<file path="config.mk">
export PLATFORM = asap7
export DESIGN_NAME = pc_unit
export DESIGN_NICKNAME = d
export VERILOG_FILES = /design/src/rtl/pc_unit.sv
export SDC_FILE = /design/constraint.sdc
export NUM_CORES = 1
export LEC_CHECK = 0
export BUFFER_PORTS_ARGS = -buffer_cell BUFx2_ASAP7_75t_R
export CORE_AREA = 1 1 18 18.2
export CORNER = TC
export DETAILED_ROUTE_END_ITERATION = 12
export DIE_AREA = 0 0 19 19.2
export PLACE_DENSITY_LB_ADDON = 0.15
export SETUP_SLACK_MARGIN = 5.0
export SLEW_MARGIN = 25
export SYNTH_ARGS = -nofsm -noshare
export SYNTH_HDL_FRONTEND = slang
export SYNTH_SLANG_ARGS = --single-unit
export TNS_END_PERCENT = 10
</file>
<file path="constraint.sdc">
# times in ps, capacitances in fF
create_clock -name clk -period 1150 [get_ports clk]
set_clock_uncertainty 15 [all_clocks]
set_input_delay 115 -clock clk [delete_from_list [all_inputs] [get_ports clk]]
set_output_delay 115 -clock clk [all_outputs]
set_load 5 [all_outputs]
</file>
<file path="src/rtl/pc_unit.sv">
// Fetch-side program counter: prioritised redirects, optional compressed stepping,
// valid/ready fetch handshake and halt/resume control.
module pc_unit #(
  parameter int                XLEN      = 32,
  parameter logic [XLEN-1:0]   RESET_VEC = 32'h0100_0000,
  parameter logic [XLEN-1:0]   TRAP_VEC  = 32'h0100_0100,
  parameter int                ALLOW_C   = 0
) (
  input  logic            clk,
  input  logic            rst,
  input  logic            fetch_ready,
  input  logic            step_c,
  input  logic            branch,
  input  logic [XLEN-1:0] imm,
  input  logic            redir_jalr,
  input  logic [XLEN-1:0] jalr_base,
  input  logic            redir_trap,
  input  logic            halt,
  input  logic            resume,
  output logic            fetch_valid,
  output logic [XLEN-1:0] instr_addr,
  output logic [XLEN-1:0] pc_plus,
  output logic            misalign,
  output logic [1:0]      state
);

  typedef enum logic [1:0] {
    BOOT  = 2'd0,
    RUN   = 2'd1,
    HALT  = 2'd2,
    SPARE = 2'd3
  } state_t;

  localparam logic [XLEN-1:0] ALIGN_MASK = (ALLOW_C != 0) ?
      ~{{(XLEN-1){1'b0}}, 1'b1} : ~{{(XLEN-2){1'b0}}, 2'b11};

  state_t          cur_state;
  state_t          nxt_state;
  logic [XLEN-1:0] addr_next;
  logic [XLEN-1:0] step;
  logic [XLEN-1:0] jalr_tgt;
  logic            jalr_bad;
  logic            mis_next;
  logic            fv_next;

  assign step     = ((ALLOW_C != 0) && step_c) ? XLEN'(3'd2) : XLEN'(3'd4);
  assign pc_plus  = instr_addr + step;
  assign jalr_tgt = (jalr_base + imm) & ~{{(XLEN-1){1'b0}}, 1'b1};
  // With bit 0 already cleared, only a set bit 1 can violate 4-byte alignment.
  assign jalr_bad = (ALLOW_C == 0) && jalr_tgt[1];
  assign state    = cur_state;

  // Next-state and next-address selection.
  always_comb begin
    nxt_state = cur_state;
    addr_next = instr_addr;
    mis_next  = 1'b0;
    case (cur_state)
      BOOT: nxt_state = RUN;
      RUN: begin
        if (redir_trap) begin
          addr_next = TRAP_VEC;
        end else if (redir_jalr) begin
          if (jalr_bad) begin
            addr_next = TRAP_VEC;
            mis_next  = 1'b1;
          end else begin
            addr_next = jalr_tgt;
          end
        end else if (branch) begin
          addr_next = instr_addr + (imm & ALIGN_MASK);
        end else if (fetch_valid && fetch_ready) begin
          addr_next = pc_plus;
        end else begin
          addr_next = instr_addr;
        end
        if (halt) begin
          nxt_state = HALT;
        end else begin
          nxt_state = RUN;
        end
      end
      HALT: begin
        if (redir_trap) begin
          addr_next = TRAP_VEC;
          nxt_state = RUN;
        end else if (resume && !halt) begin
          nxt_state = RUN;
        end else begin
          nxt_state = HALT;
        end
      end
      default: nxt_state = BOOT;
    endcase
    fv_next = (nxt_state == RUN);
  end

  // State, address and output registers.
  always_ff @(posedge clk or posedge rst) begin
    if (rst) begin
      cur_state   <= BOOT;
      instr_addr  <= RESET_VEC;
      misalign    <= 1'b0;
      fetch_valid <= 1'b0;
    end else begin
      cur_state   <= nxt_state;
      instr_addr  <= addr_next;
      misalign    <= mis_next;
      fetch_valid <= fv_next;
    end
  end

endmodule

</file>
<file path="asap7_excerpts/config.mk">
# Excerpt of asap7/config.mk
# The design's config.mk overrides what is set with ?=.
export DONT_USE_CELLS          = *x1p*_ASAP7* *xp*_ASAP7*
export DONT_USE_CELLS          += SDF* ICG*
export IO_PLACER_H             ?= M4
export IO_PLACER_V             ?= M5
export MIN_ROUTING_LAYER       ?= M2
export MIN_CLK_ROUTING_LAYER   ?= M4
export MAX_ROUTING_LAYER       ?= M7
</file>
<file path="asap7_excerpts/tech.lef">
# Excerpt of asap7/lef/asap7_tech_1x_201209.lef
LAYER M1
  TYPE ROUTING ;
  DIRECTION VERTICAL ;
  PITCH 0.036 ;
  WIDTH 0.018 ;
END M1
LAYER M2
  TYPE ROUTING ;
  DIRECTION HORIZONTAL ;
  WIDTH 0.018 ;
  PITCH 0.045 0.036 ;
END M2
LAYER M3
  TYPE ROUTING ;
  DIRECTION VERTICAL ;
  PITCH 0.036 ;
  WIDTH 0.018 ;
END M3
LAYER M4
  TYPE ROUTING ;
  DIRECTION HORIZONTAL ;
  PITCH 0.048 ;
  WIDTH 0.024 ;
END M4
LAYER M5
  TYPE ROUTING ;
  DIRECTION VERTICAL ;
  PITCH 0.048 ;
  WIDTH 0.024 ;
END M5
LAYER M6
  TYPE ROUTING ;
  DIRECTION HORIZONTAL ;
  PITCH 0.064 ;
  WIDTH 0.032 ;
END M6
LAYER M7
  TYPE ROUTING ;
  DIRECTION VERTICAL ;
  PITCH 0.064 ;
  WIDTH 0.032 ;
  TYPE ROUTING ;
  DIRECTION VERTICAL ;
END M7
# Excerpt of asap7/lef/asap7sc7p5t_28_R_1x_220121a.lef
SITE asap7sc7p5t
  CLASS CORE ;
  SIZE 0.054 BY 0.270 ;
END asap7sc7p5t
</file>
<file path="asap7_excerpts/setRC.tcl">
# Excerpt of asap7/setRC.tcl
# kohm/um and fF/um, for estimates until the routed wires are extracted.
set_layer_rc -layer M2 -resistance 4.62311E-02 -capacitance 1.84542E-01
set_layer_rc -layer M3 -resistance 3.63251E-02 -capacitance 1.53955E-01
set_layer_rc -layer M4 -resistance 2.03083E-02 -capacitance 1.89434E-01
set_layer_rc -layer M5 -resistance 1.93005E-02 -capacitance 1.71593E-01
set_layer_rc -layer M6 -resistance 1.18619E-02 -capacitance 1.76146E-01
set_layer_rc -layer M7 -resistance 1.25311E-02 -capacitance 1.47030E-01
set_wire_rc -signal -resistance 3.23151E-02 -capacitance 1.73323E-01
set_wire_rc -clock -resistance 5.13971E-02 -capacitance 1.44549E-01
</file>
<file path="asap7_excerpts/cells.lib">
/* Parts of the Liberty data used for synthesis and timing (excerpt, values as in the source). It
   holds, for a selection of cell families, the type with the most total area after synthesis of the
   first run. Some cells of the worst setup path after synthesis of the first run are included. Some
   of that path's arcs have their delay table, in full. Units and nominal conditions, the same in
   each file, are given once. Other cells, attributes and tables are omitted. */
/* asap7/lib/NLDM/asap7sc7p5t_AO_RVT_TT_nldm_211120.lib.gz */
library (asap7sc7p5t_AO_RVT_TT_nldm_211120) {
  delay_model : table_lookup;
  capacitive_load_unit (1,ff);
  leakage_power_unit : "1pW";
  time_unit : "1ps";
  voltage_unit : "1V";
  nom_temperature : 25;
  nom_voltage : 0.7;
  operating_conditions (PVT_0P7V_25C) {
    process : 1;
    temperature : 25;
    voltage : 0.7;
  }
  cell (AO21x1_ASAP7_75t_R) {
    area : 0.08748;
    leakage_power () {
      value : 121.333;
    }
    pin (Y) {
      direction : output;
      function : "(A1 * A2) + (B)";
    }
    pin (A1) {
      direction : input;
      capacitance : 0.556025;
      rise_capacitance : 0.556025;
      fall_capacitance : 0.547479;
    }
    pin (A2) {
      direction : input;
      capacitance : 0.57002;
      rise_capacitance : 0.57002;
      fall_capacitance : 0.56961;
    }
    pin (B) {
      direction : input;
      capacitance : 0.570737;
      rise_capacitance : 0.56451;
      fall_capacitance : 0.570737;
    }
  }
}
/* asap7/lib/NLDM/asap7sc7p5t_INVBUF_RVT_TT_nldm_220122.lib.gz */
library (asap7sc7p5t_INVBUF_RVT_TT_nldm_211120) {
  lu_table_template (delay_template_7x7_x1) {
    variable_1 : input_net_transition;
    variable_2 : total_output_net_capacitance;
  }
  cell (BUFx3_ASAP7_75t_R) {
    area : 0.08748;
    pin (Y) {
      direction : output;
      function : "A";
      timing () {
        related_pin : "A";
        timing_sense : positive_unate;
        timing_type : combinational;
        cell_fall (delay_template_7x7_x1) {
          index_1 ("5, 10, 20, 40, 80, 160, 320");
          index_2 ("1.44, 2.88, 5.76, 11.52, 23.04, 46.08, 92.16");
          values ( \
            "16.6395, 18.8667, 22.6254, 29.2754, 41.9648, 67.0208, 116.975", \
            "18.3329, 20.5664, 24.3236, 30.9962, 43.6936, 68.7655, 118.733", \
            "22.0225, 24.2364, 27.9728, 34.4761, 47.1618, 72.2073, 122.171", \
            "28.2286, 30.5576, 34.4179, 41.1153, 53.6814, 78.6843, 128.637", \
            "36.802, 39.3076, 43.3931, 50.3196, 63.009, 88.0221, 137.98", \
            "48.5232, 51.374, 55.7983, 62.9923, 75.8811, 100.929, 150.946", \
            "64.3952, 67.6884, 72.6856, 80.5673, 93.6845, 118.575, 168.232" \
          );
        }
      }
    }
    pin (A) {
      direction : input;
      capacitance : 0.62959;
      rise_capacitance : 0.62959;
      fall_capacitance : 0.629566;
    }
  }
}
/* asap7/lib/NLDM/asap7sc7p5t_SEQ_RVT_TT_nldm_220123.lib */
library (asap7sc7p5t_SEQ_RVT_TT_nldm_220123) {
  lu_table_template (delay_template_7x7) {
    variable_1 : input_net_transition;
    variable_2 : total_output_net_capacitance;
  }
  cell (DFFASRHQNx1_ASAP7_75t_R) {
    area : 0.37908;
    leakage_power () {
      value : 288.555;
    }
    pin (QN) {
      direction : output;
      function : "IQN";
      timing () {
        related_pin : "CLK";
        timing_sense : non_unate;
        timing_type : rising_edge;
        cell_fall (delay_template_7x7) {
          index_1 ("5, 10, 20, 40, 80, 160, 320");
          index_2 ("0.72, 1.44, 2.88, 5.76, 11.52, 23.04, 46.08");
          values ( \
            "52.3163, 58.133, 67.2161, 80.6453, 102.26, 141.037, 216.121", \
            "54.0278, 59.8579, 68.9454, 82.3745, 103.994, 142.767, 217.848", \
            "57.3852, 63.2169, 72.3062, 85.7377, 107.359, 146.133, 221.215", \
            "63.0432, 68.8819, 77.9739, 91.4094, 113.046, 151.79, 226.828", \
            "71.2421, 77.1001, 86.1947, 99.6339, 121.274, 160.028, 235.072", \
            "82.509, 88.3227, 97.4044, 110.844, 132.466, 171.227, 246.26", \
            "97.6352, 103.419, 112.47, 125.896, 147.549, 186.348, 261.403" \
          );
        }
      }
    }
    pin (CLK) {
      direction : input;
      capacitance : 0.462899;
      rise_capacitance : 0.462899;
      fall_capacitance : 0.461096;
    }
    pin (D) {
      direction : input;
      capacitance : 0.561679;
      rise_capacitance : 0.561679;
      fall_capacitance : 0.558755;
    }
    pin (RESETN) {
      direction : input;
      capacitance : 0.73979;
      rise_capacitance : 0.73979;
      fall_capacitance : 0.737324;
    }
    pin (SETN) {
      direction : input;
      capacitance : 1.07945;
      rise_capacitance : 1.07724;
      fall_capacitance : 1.07945;
    }
    ff (IQN,IQNN) {
      clear : "!SETN";
      clocked_on : "CLK";
      next_state : "!D";
      preset : "!RESETN";
    }
  }
}
/* asap7/lib/NLDM/asap7sc7p5t_SIMPLE_RVT_TT_nldm_211120.lib.gz */
library (asap7sc7p5t_SIMPLE_RVT_TT_nldm_211120) {
  cell (AND2x2_ASAP7_75t_R) {
    area : 0.08748;
    leakage_power () {
      value : 149.786;
    }
    pin (Y) {
      direction : output;
      function : "(A * B)";
    }
    pin (A) {
      direction : input;
      capacitance : 0.483326;
      rise_capacitance : 0.483326;
      fall_capacitance : 0.470103;
    }
    pin (B) {
      direction : input;
      capacitance : 0.526322;
      rise_capacitance : 0.526025;
      fall_capacitance : 0.526322;
    }
  }
  cell (XNOR2x2_ASAP7_75t_R) {
    area : 0.16038;
    leakage_power () {
      value : 236.537;
    }
    pin (Y) {
      direction : output;
      function : "(A * B) + (!A * !B)";
    }
    pin (A) {
      direction : input;
      capacitance : 0.972655;
      rise_capacitance : 0.968393;
      fall_capacitance : 0.972655;
    }
    pin (B) {
      direction : input;
      capacitance : 0.940348;
      rise_capacitance : 0.940348;
      fall_capacitance : 0.83577;
    }
  }
}
</file>
# Word-level counts from Yosys, hierarchy flattened
# Index checks and enable logic that the tools add are counted.
dict set report totals {
  input_bits 73
  output_inout_bits 68
  regBits 36
  elab_cells 33
}
dict set report op_classes {
  muxes 15
  n_eq_ne 5
  reduce_logical 6
  addsub 3
}
# operator count
set ops {}
lappend ops {{two-way mux 32 bit} 6}
lappend ops {{adder 32 bit} 2}
lappend ops {{case mux 32 bit (2 select lines)} 1}
lappend ops {{adder 32 x 3 -> 32 bit, second input constant} 1}
lappend ops {{two-way mux 2 bit} 3}
lappend ops {{case mux 2 bit (3 select lines)} 1}
lappend ops {{inequality test 5 bit, second input constant} 1}
lappend ops {{== test 2 x 1 -> 1 bit, second input constant} 2}
lappend ops {{two-way mux 1 bit} 4}
lappend ops {{AND reduction 3 bit} 1}
lappend ops {{== test 2 bit, second input constant} 1}
lappend ops {{logical AND 1 bit} 2}
lappend ops {{zero test 2 bit} 1}
lappend ops {{inequality test 2 bit, second input constant} 1}
lappend ops {{nonzero test 2 bit} 1}
lappend ops {{zero test 1 bit} 1}

# Logic depth before layout (Yosys ltp)
# Gate-level depths: netlist of the first run.
dict set report logic_depth {
  word_depth 6
  depth_mapped 14
  ltp_nobuf 13
}

# Worst setup path before layout of the first run
# OpenSTA, ideal clock, no wires.
dict set report synth_timing {
  path_type {register to output}
  start {register instr_addr[2]}
  end {output pc_plus[31]}
  arrival_time_ps 476.9
  t_required_ps 1020.0
  n_path_buf 2
  slack_ps 543.1
  stages_incl_launch_ff 10
  path_cell_list {DFFASRHQNx1 -> BUFx3 -> OR4x1 -> OR5x1 -> BUFx3 -> OR5x1 -> OR5x1 -> OR3x1 -> OR3x1 -> XNOR2x2}
}
dict set report synth_between {
  elab_chain_cells 1
}
# element line
set synth_lines {}
lappend synth_lines {{start: declaration} 21} ;# output logic [XLEN-1:0] instr_addr,
lappend synth_lines {{start signal: assignment} 107} ;# instr_addr <= addr_next;
lappend synth_lines {{adder 32 x 3 -> 32 bit} 47} ;# assign pc_plus = instr_addr + step;
lappend synth_lines {{end: declaration} 22} ;# output logic [XLEN-1:0] pc_plus,
# Every way passes these cells.

# Worst setup path after layout of the first run
# Same ends and word-level chain as after synthesis.

# Use of the excerpt's cells after synthesis of the first run
# cell_type count area_um2
set synth_cell_usage {}
lappend synth_cell_usage {DFFASRHQNx1 33 12.510}
lappend synth_cell_usage {XNOR2x2 72 11.547}
lappend synth_cell_usage {AND2x2 114 9.973}
lappend synth_cell_usage {AO21x1 73 6.386}
lappend synth_cell_usage {BUFx3 2 0.175}
lappend synth_cell_usage {{other types (36)} 500 55.841}
lappend synth_cell_usage {{all cells} 794 96.432}

# Slew, load and delay along the worst setup path after synthesis of the first run
# OpenSTA, ideal clock, no wires.
dict set report synth_path_start {
  path_type {register to output}
  launch_clk_at_ps 0.0
}
# cell_type arc edge_in_out input_slew_ps output_load_fF arc_delay_ps out_arrival_ps
set synth_path_arcs {}
lappend synth_path_arcs {DFFASRHQNx1 CLK->QN rise->fall 0.0 5.63 78.3 78.3}
lappend synth_path_arcs {BUFx3 A->Y fall->fall 55.6 5.55 37.6 115.9}
lappend synth_path_arcs {OR4x1 C->Y fall->fall 18.5 2.81 49.1 165.0}
lappend synth_path_arcs {OR5x1 D->Y fall->fall 28.5 0.63 48.8 213.8}
lappend synth_path_arcs {BUFx3 A->Y fall->fall 15.7 4.53 24.8 238.6}
lappend synth_path_arcs {OR5x1 C->Y fall->fall 14.9 2.51 55.1 293.7}
lappend synth_path_arcs {OR5x1 E->Y fall->fall 29.2 2.92 61.9 355.6}
lappend synth_path_arcs {OR3x1 C->Y fall->fall 32.0 3.29 44.4 400.0}
lappend synth_path_arcs {OR3x1 C->Y fall->fall 29.2 1.36 36.1 436.1}
lappend synth_path_arcs {XNOR2x2 B->Y fall->rise 16.9 5.62 40.8 476.9}
dict set report synth_path_end {
  arrival_time_ps 476.9
  t_required_ps 1020.0
  slack_ps 543.1
}

==> run_results.csv, run 1 <==
group,metric,value,unit
routing,vias_per_cell,7.75,
worst_setup_path,slowest_stage,"DFFASRHQNx1",
global_routing,grt-busiest-layer,"M2",
floorplanning,core,288,um2
worst_setup_path,reg2reg_slack,561,ps
sta,final_max_slew_viol_count,0,
cells_and_area,nets,1008,
floorplanning,dieHeight,19.2,um
logic_synthesis,seq_area_frac_synth,13.0,%
place,place_hpwl,2.27,mm
cells_and_area,drive_gt1_share,55.2,%
routing,drc,0,
worst_setup_path,rr_endpoint,"instr_addr[31]",
worst_setup_path,crit_chain,"OR4x1 > OR5x1 > OR5x1 > OR5x1 > OR3x1 > OR3x1 > XNOR2x2 > BUFx2",
floorplanning,fp-row-count,63,
worst_setup_path,crit_path_end,"pc_plus[31]",
worst_setup_path,worst-path-max-fanout,8,
global_routing,grt_pass1_wl,4.10,mm
flow_run,cap_violations,0,
clock_tree,clk_pin_slew,26,ps
logic_synthesis,synth_area_leaders,"DFFASRHQNx1 (13%), XNOR2x2 (12%), AND2x2 (10%), XOR2x2 (10%), AO21x1 (6.6%)",
routing,drtIter0Drc,180,
worst_setup_path,worstSetupPathType,"reg -> out",
power_and_ir_drop,ir_drop,1.03,mV
worst_setup_path,reg2regPathDepth,10,
logic_synthesis,synth_top_flop_cell,"DFFASRHQNx1",
cells_and_area,diodes,0,
logic_synthesis,syn_area,96.4,um2
logic_synthesis,ys_ff_latch,33,
global_routing,use_m2,21.9,%
routing,drt_wl_total,2.83,mm
logic_synthesis,synth_top_cell_by_area,"DFFASRHQNx1",
logic_synthesis,synthCells,794,
logic_synthesis,ys_async_sr_fraction,100,%
worst_setup_path,r2r-start,"instr_addr[2]",
place,post-place-ws,501,ps
routing,ant_nets,0,
worst_setup_path,max_stage_delay,92,ps
global_routing,overflow,0,
clock_tree,postCtsSetupRepairBufs,0,
global_routing,use_m3,18.4,%
worst_hold_path,hold_path_startpoint,"instr_addr[31]",
sta,fin_ws,430,ps
worst_hold_path,hold_path_class,"reg -> reg",
sta,fin_crit,720,ps
clock_tree,clock-sinks,33,
sta,rsz0062_at_grt,"false",
sta,tightest_slew,231,ps
sta,maxSlewHeadroom,27.7,%
routing,vias,8211,
clock_tree,root_buffer,"BUFx4",
floorplanning,io_pins,141,
worst_setup_path,critPathRequiredTime,1020,ps
floorplanning,die_w,19,um
sta,finalHoldViolCount,0,
logic_synthesis,synth.most_common_cell,"AND2x2",
worst_setup_path,cp.arrival,590,ps
global_routing,grtUsageTotal,9.11,%
routing,avgRoutedWirePerCell,2.67,um
clock_tree,holdBufCountCts,0,
logic_synthesis,synth_top_area_share,13.0,%
clock_tree,cts_max_level,2,
sta,fmax,1.39,GHz
routing,dr.pass1.iters,4,
clock_tree,cts_tree,"done",
global_routing,grt_max_degree,34,
worst_setup_path,critical_path.startpoint,"instr_addr[2]",
clock_tree,clk_latency,60,ps
logic_synthesis,ys_types,41,
worst_setup_path,startpoint_type,"flop",
logic_synthesis,synth_common_cells,"AND2x2 (114), AO21x1 (73), XNOR2x2 (72), XOR2x2 (60), INVx1 (55)",
sta,whs,48.1,ps
sta,setup_tns,0,ps
outcome,outcome,"finished clean",
worst_hold_path,whs_path_depth,1,
sta,fin_crit_sh,62.6,%
floorplanning,dieArea,365,um2
worst_setup_path,worstSetupEndpointType,"output pin",
place,portBuffers,135,
clock_tree,numCtsBuffers,5,
sta,setup_violations,0,
cells_and_area,fill_cells,1588,
clock_tree,cts_resized,0,
power_and_ir_drop,p_leak,0.0875,uW
cells_and_area,area_growth,13.8,%
logic_synthesis,ys_warn_count,1,
power_and_ir_drop,powerDensity,4650,nW/um2
global_routing,grt_use_m4,1.92,%
worst_setup_path,cpMostUsedCell,"OR5x1",
place,gp_congestion,0.570,
clock_tree,clockBufferDepth,2,
logic_synthesis,syn_area_per_cell,0.121,um2
global_routing,first_global_vias,7259,
floorplanning,start_util,33.4,%
-- registers in the layout, summed over array words and instances, names as in the netlist --
register,count
misalign,1
state,2
instr_addr,30
-- worst max-delay path, delay by kind of cell, from the launching register on --
family	cells	cell delay [ps]
XOR/XNOR	1	32
AND/OR/NAND/NOR	6	370
buffers and inverters	1	28
flip-flops	1	92
-- worst min path at each step --
stage	to	slack, ps
final	instr_addr[31]	48
after global routing	instr_addr[31]	50
after CTS	instr_addr[31]	48
after detailed placement	instr_addr[31]	49
after global placement	instr_addr[31]	49
after floorplan	instr_addr[31]	47
-- layout by cell type, fill, tap and decap left out, drive strengths merged, types with 6 or more instances in the layout --
| cell | synthesis | layout |
|---|---|---|
| XOR2 | 60 | 60 |
| AND3 | 34 | 34 |
| AND2 | 114 | 114 |
| NOR2 | 13 | 13 |
| OAI21 | 15 | 15 |
| NAND2 | 21 | 21 |
| AO32 | 10 | 10 |
| DFFASRHQN | 33 | 33 |
| AO222 | 11 | 11 |
| AND4 | 12 | 12 |
| OAI22 | 7 | 7 |
| OR4 | 6 | 6 |
| TIEHI | 1 | 33 |
| OA21 | 19 | 19 |
| MAJ | 41 | 41 |
| OR2 | 26 | 26 |
| OA211 | 13 | 13 |
| AO22 | 34 | 34 |
| INV | 55 | 56 |
| OR3 | 25 | 25 |
| BUF | 39 | 143 |
| XNOR2 | 72 | 72 |
| AOI21 | 6 | 6 |
| AO221 | 17 | 17 |
| AO21 | 73 | 73 |
-- through the flow --
step | util (%) | cells | total power, uW | area (um2)
2_1_floorplan | - | 829 | 407 | 98.0
3_3_place_gp | 37.7 | 1052 | 481 | 109
3_5_place_dp | 37.7 | 1052 | 481 | 109
4_1_cts | 38.0 | 1060 | 512 | 110
5_1_grt | 38.0 | 1060 | 530 | 110
6_report | 38.0 | 1060 | 511 | 110
-- routing by layer --
layer,routed length [um],vias to the layer above
M6,0,0
M5,94,0
M7,0,-
M4,179,93
M1,-,3081
M3,1340,406
M2,1210,4631
-- power breakdown --
| group | internal (uW) | switching [uW] |
|---|---|---|
| clock network | 15.5 | 14.7 |
| logic | 192 | 215 |
| registers | 50.9 | 22.3 |
-- cells by family after synthesis --
group	after synthesis	share of synthesized area [%]
buffers and inverters	94	5.47
adders and majority gates	43	6.00
DFF	33	13.0
other	2	0.0907
and+or+nand+nor	261	24.4
xor gates and xnor gates	132	22.0
AOI/OAI and AO/OA	229	29.1
-- area by class of cell --
cell class              instances  area (um2)  area share, %
multi-input cells             665        78.6           71.6
inverters                      55        2.41           2.19
clock inverters                 1      0.0875         0.0797
tie cells                      37        1.62           1.48
flip-flops and latches         33        12.5           11.4
repair buffers                136        9.93           9.05
well taps                     126        3.67           3.35
clock buffers                   7       0.919          0.837
(Power assumes the default switching activity.)
==> run 2, diff against run 1 <==
clock period = 640 ps   (was 1150 ps; I/O delays follow)
==> run_results.csv, run 2 (same netlist as run 1, synthesis figures left out) <==
group,metric,value,unit
sta,maxSlewHeadroom,38.9,%
worst_setup_path,reg2regPathDepth,10,
sta,fin_ws,17.7,ps
sta,setup_tns,0,ps
floorplanning,core,288,um2
clock_tree,root_buffer,"BUFx4",
clock_tree,cts_tree,"done",
sta,fin_crit_sh,97.2,%
global_routing,first_global_vias,7439,
sta,tightest_slew,196,ps
worst_setup_path,slowest_stage,"OR5x2",
cells_and_area,largest_reg_flops,30,
routing,vias_per_cell,7.71,
global_routing,use_m2,22.0,%
cells_and_area,drive_gt1_share,55.8,%
routing,ant_nets,0,
routing,drc,0,
place,portBuffers,135,
power_and_ir_drop,ir_drop,1.79,mV
worst_setup_path,worstSetupPathType,"reg -> out",
sta,finalHoldViolCount,0,
worst_hold_path,hold_path_class,"in -> reg",
clock_tree,clock-sinks,33,
routing,avgRoutedWirePerCell,2.65,um
cells_and_area,fill_cells,1586,
cells_and_area,final_cell_mix,"BUFx2 (136), AND2x2 (114), AO21x1 (73)",
cells_and_area,diodes,0,
power_and_ir_drop,p_leak,0.0890,uW
clock_tree,clockBufferDepth,2,
global_routing,grt-busiest-layer,"M2",
worst_setup_path,worstSetupEndpointType,"output pin",
routing,dr.pass1.iters,4,
sta,whs,16.0,ps
global_routing,grt_use_m4,1.83,%
cells_and_area,nets,1018,
sta,fin_crit,622,ps
power_and_ir_drop,powerDensity,8260,nW/um2
routing,drtIter0Drc,135,
place,gp_congestion,0.567,
floorplanning,io_pins,141,
place,placed_cell_area,109,um2
routing,vias,8247,
worst_setup_path,startpoint_type,"flop",
clock_tree,clk_latency,59,ps
floorplanning,start_util,33.4,%
worst_setup_path,path_buf_inv,1,
routing,drt_wl_total,2.83,mm
global_routing,grt_pass1_wl,4.17,mm
sta,final_max_slew_viol_count,0,
worst_setup_path,worst-path-max-fanout,7,
floorplanning,dieHeight,19.2,um
sta,setup_violations,0,
cells_and_area,mostFrequentLayoutCell,"BUFx2",
floorplanning,dieArea,365,um2
worst_setup_path,crit_chain,"OR4x1 > OR5x2 > OR5x1 > OR5x1 > OR3x1 > OR3x1 > XNOR2x2 > BUFx2",
place,place_hpwl,2.30,mm
worst_setup_path,critPathRequiredTime,561,ps
floorplanning,fp-row-count,63,
worst_hold_path,whs_path_depth,3,
sta,fmax,1.61,GHz
global_routing,grtUsageTotal,9.22,%
cells_and_area,regArea,12.5,um2
cells_and_area,multi_input_area,78.6,um2
worst_setup_path,cp.depth,8,
sta,rsz0062_at_grt,"false",
outcome,outcome,"finished clean",
worst_setup_path,max_stage_delay,74,ps
flow_run,cap_violations,0,
cells_and_area,largest_register,"instr_addr",
clock_tree,numCtsBuffers,5,
global_routing,use_m3,18.9,%
clock_tree,clk_pin_slew,24,ps
global_routing,grt_max_degree,34,
clock_tree,cts_max_level,2,
floorplanning,die_w,19,um
cells_and_area,final_area,110,um2
cells_and_area,area_growth,14.5,%
global_routing,overflow,0,
worst_setup_path,cp.arrival,543,ps
place,post-place-ws,69.2,ps
worst_setup_path,critical_path.top_delay_family,"simple AND/OR/NAND/NOR gates",
[run 2: changes by cell type in the layout (fill, tap and decap cells not counted)]
| cell | previous run | this run |
|---|---|---|
| BUFx3 | 1 | 11 |
| BUFx10 | 2 | 0 |
| BUFx2 | 135 | 136 |
| BUFx8 | 0 | 1 |
| INVx3 | 0 | 1 |
| INVx4 | 1 | 0 |
| OR5x1 | 3 | 2 |
| OR5x2 | 0 | 1 |
[run 2: path summary, 6_finish.rpt]
kind                                start             end  slack [ps]
setup / recovery            instr_addr[4]     pc_plus[31]          18
hold / removal                       halt        state[0]          16
setup reg to reg            instr_addr[4]  instr_addr[31]          96
hold reg to reg            instr_addr[31]  instr_addr[31]          50
max in group asynchronous             rst  instr_addr[24]         522
min in group asynchronous             rst  instr_addr[30]          28
[run 2: what timing repair did]
item	4_1_cts	5_1_grt
gates resized for setup	1	0
setup buffers	0	7
setup endpoints to repair	1	2
hold buffers	0	0
pin swaps	0	4
gates cloned	0	0
[run 2: power by group]
group	internal [uW]	switching, uW	total, uW	leakage (uW)
Clock	21.5	24.0	45.5	0.000981
Sequential	91.4	38.0	129	0.00511
Combinational	347	389	737	0.0829
[run 2: final cells by class]
type	count	area share, %
Clock buffer	7	0.687
Inverter	55	2.18
Multi-Input combinational cell	665	71.2
Tap cell	126	3.33
Sequential cell	33	11.3
Timing Repair Buffer	146	9.78
Clock inverter	1	0.0660
Tie cell	37	1.47
[run 2: worst reg2reg max path: stages (launching register included)]
cell	delay, ps
DFFASRHQNx1	74
OR4x1	55
OR5x2	75
OR5x1	69
OR5x1	64
OR3x1	48
OR3x1	40
XNOR2x2	32
INVx1	8
OA222x2	32
OAI22x1	14
[run 2: layer usage]
metal,vias to the layer above,routed length [um]
M7,-,0
M6,0,0
M5,0,88
M4,85,195
M3,448,1350
M2,4613,1190
M1,3101,-
[run 2: per-stage QoR]
stage          util [%]  std cells  total power (uW)
6_report           38.3       1070               912
2_1_floorplan         -        829               731
4_1_cts            38.1       1063               914
3_3_place_gp       37.8       1055               868
3_5_place_dp       37.8       1055               866
5_1_grt            38.3       1070               948
==> run 3, diff against run 2 <==
clock period = 729 ps   (was 640 ps; I/O delays follow)
==> run_results.csv, run 3 (same netlist as run 1, synthesis figures left out) <==
group,metric,value,unit
clock_tree,holdBufCountCts,0,
routing,drc,0,
floorplanning,die_w,19,um
cells_and_area,area_growth,13.6,%
clock_tree,root_buffer,"BUFx4",
floorplanning,core,288,um2
worst_setup_path,slowest_stage,"DFFASRHQNx1",
sta,final_max_slew_viol_count,0,
routing,vias,8114,
clock_tree,postCtsSetupRepairBufs,0,
worst_setup_path,path_buf_inv,1,
cells_and_area,final_cell_mix,"BUFx2 (136), AND2x2 (114), AO21x1 (73)",
worst_setup_path,cpMostUsedCell,"OR5x1",
worst_setup_path,critical_path.top_delay_family,"simple AND/OR/NAND/NOR gates",
routing,dr.pass1.iters,4,
place,gp_congestion,0.572,
worst_setup_path,worstSetupEndpointType,"output pin",
cells_and_area,layoutNonFillerInstCount,1060,
worst_hold_path,hold_path_class,"in -> reg",
sta,tightest_slew,231,ps
routing,vias_per_cell,7.65,
power_and_ir_drop,ir_drop,1.61,mV
place,portBuffers,135,
place,dp_cells,1052,
sta,rsz0062_at_grt,"false",
worst_setup_path,startpoint_type,"flop",
sta,finalHoldViolCount,0,
routing,drtIter0Drc,207,
cells_and_area,fin_util,38.0,%
clock_tree,numCtsBuffers,5,
cells_and_area,fill_cells,1568,
worst_setup_path,worst-path-max-fanout,8,
routing,avgRoutedWirePerCell,2.65,um
cells_and_area,diodes,0,
global_routing,overflow,0,
floorplanning,dieArea,365,um2
floorplanning,fp-row-count,63,
clock_tree,cts_max_level,2,
power_and_ir_drop,p_leak,0.0872,uW
clock_tree,cts_resized,0,
worst_setup_path,max_stage_delay,92,ps
flow_run,cap_violations,0,
clock_tree,cts_tree,"done",
sta,maxSlewHeadroom,27.8,%
power_and_ir_drop,powerDensity,7280,nW/um2
cells_and_area,drive_gt1_share,55.2,%
clock_tree,clock-sinks,33,
routing,m3WireLength,1.33,mm
clock_tree,clk_latency,58,ps
worst_setup_path,cp.arrival,590,ps
cells_and_area,nets,1008,
routing,highest_layer,"M7",
global_routing,grtUsageTotal,9.11,%
routing,drt_wl_total,2.81,mm
worst_setup_path,crit_chain,"OR4x1 > OR5x1 > OR5x1 > OR5x1 > OR3x1 > OR3x1 > XNOR2x2 > BUFx2",
sta,setup_violations,0,
cells_and_area,largest_reg_flops,30,
routing,ant_nets,0,
cells_and_area,largest_register,"instr_addr",
worst_setup_path,worstSetupPathType,"reg -> out",
sta,setup_tns,0,ps
routing,wl_m2,1.19,mm
sta,fmax,1.48,GHz
cells_and_area,regArea,12.5,um2
sta,fin_crit,678,ps
floorplanning,io_pins,141,
cells_and_area,multi_input_area,78.6,um2
worst_setup_path,critPathRequiredTime,641,ps
global_routing,grt_pass1_wl,4.10,mm
global_routing,grt_max_degree,34,
cells_and_area,mostFrequentLayoutCell,"BUFx2",
outcome,outcome,"finished clean",
routing,m4_length,194,um
global_routing,first_global_vias,7238,
clock_tree,clockBufferDepth,2,
clock_tree,clk_pin_slew,23,ps
place,place_hpwl,2.27,mm
sta,whs,27.1,ps
sta,fin_crit_sh,93.0,%
floorplanning,dieHeight,19.2,um
floorplanning,start_util,33.4,%
==> run 3: final timing paths <==
check / from / endpoint / slack (ps) / depth (start not counted)
worst max-delay path: instr_addr[2] / pc_plus[31] / 51 / 8
worst min-delay path: halt / state[0] / 27 / 3
worst max register to register: instr_addr[2] / instr_addr[31] / 139 / 10
worst min register to register: instr_addr[31] / instr_addr[31] / 50 / 1
max in group asynchronous: rst / instr_addr[24] / 602 / 3
min in group asynchronous: rst / instr_addr[28] / 34 / 3
==> run 3: per-layer routing <==
metal  global-route usage, %  vias to the layer above
M1                         -                     3081
M7                     0.140                        -
M2                      21.9                     4513
M6                         0                        2
M5                      1.88                        2
M3                      18.3                      430
M4                      2.12                       86
==> run 3: area by class of cell <==
| class | instances | area share (%) |
|---|---|---|
| Clock buffer | 7 | 0.692 |
| Clock inverter | 1 | 0.0666 |
| Inverter | 55 | 2.20 |
| Multi-Input combinational cell | 665 | 71.7 |
| Sequential cell | 33 | 11.4 |
| Tap cell | 126 | 3.35 |
| Tie cell | 37 | 1.48 |
| Timing Repair Buffer | 136 | 9.07 |
==> run 3: per-stage QoR <==
| stage | power, uW | setup slack, ps | instance area (um2) |
|---|---|---|---|
| 2_1_floorplan | 642 | 152 | 98.0 |
| 3_3_place_gp | 759 | 125 | 109 |
| 3_5_place_dp | 758 | 123 | 109 |
| 4_1_cts | 800 | 55.0 | 110 |
| 5_1_grt | 829 | 38.9 | 110 |
| 6_report | 797 | 51.1 | 110 |
==> run 3: where the power goes <==
part	total [uW]	leakage (uW)	internal (uW)	switching, uW
logic	642	0.0811	303	339
registers	115	0.00511	80.3	35.1
clock network	40.0	0.000981	18.9	21.2
total	797	0.0872	402	395
==> run 3: tightest hold or removal path: cells and delay by family <==
kind            cells  cell delay, ps
compound gates      2              27
buf+inv             1              16
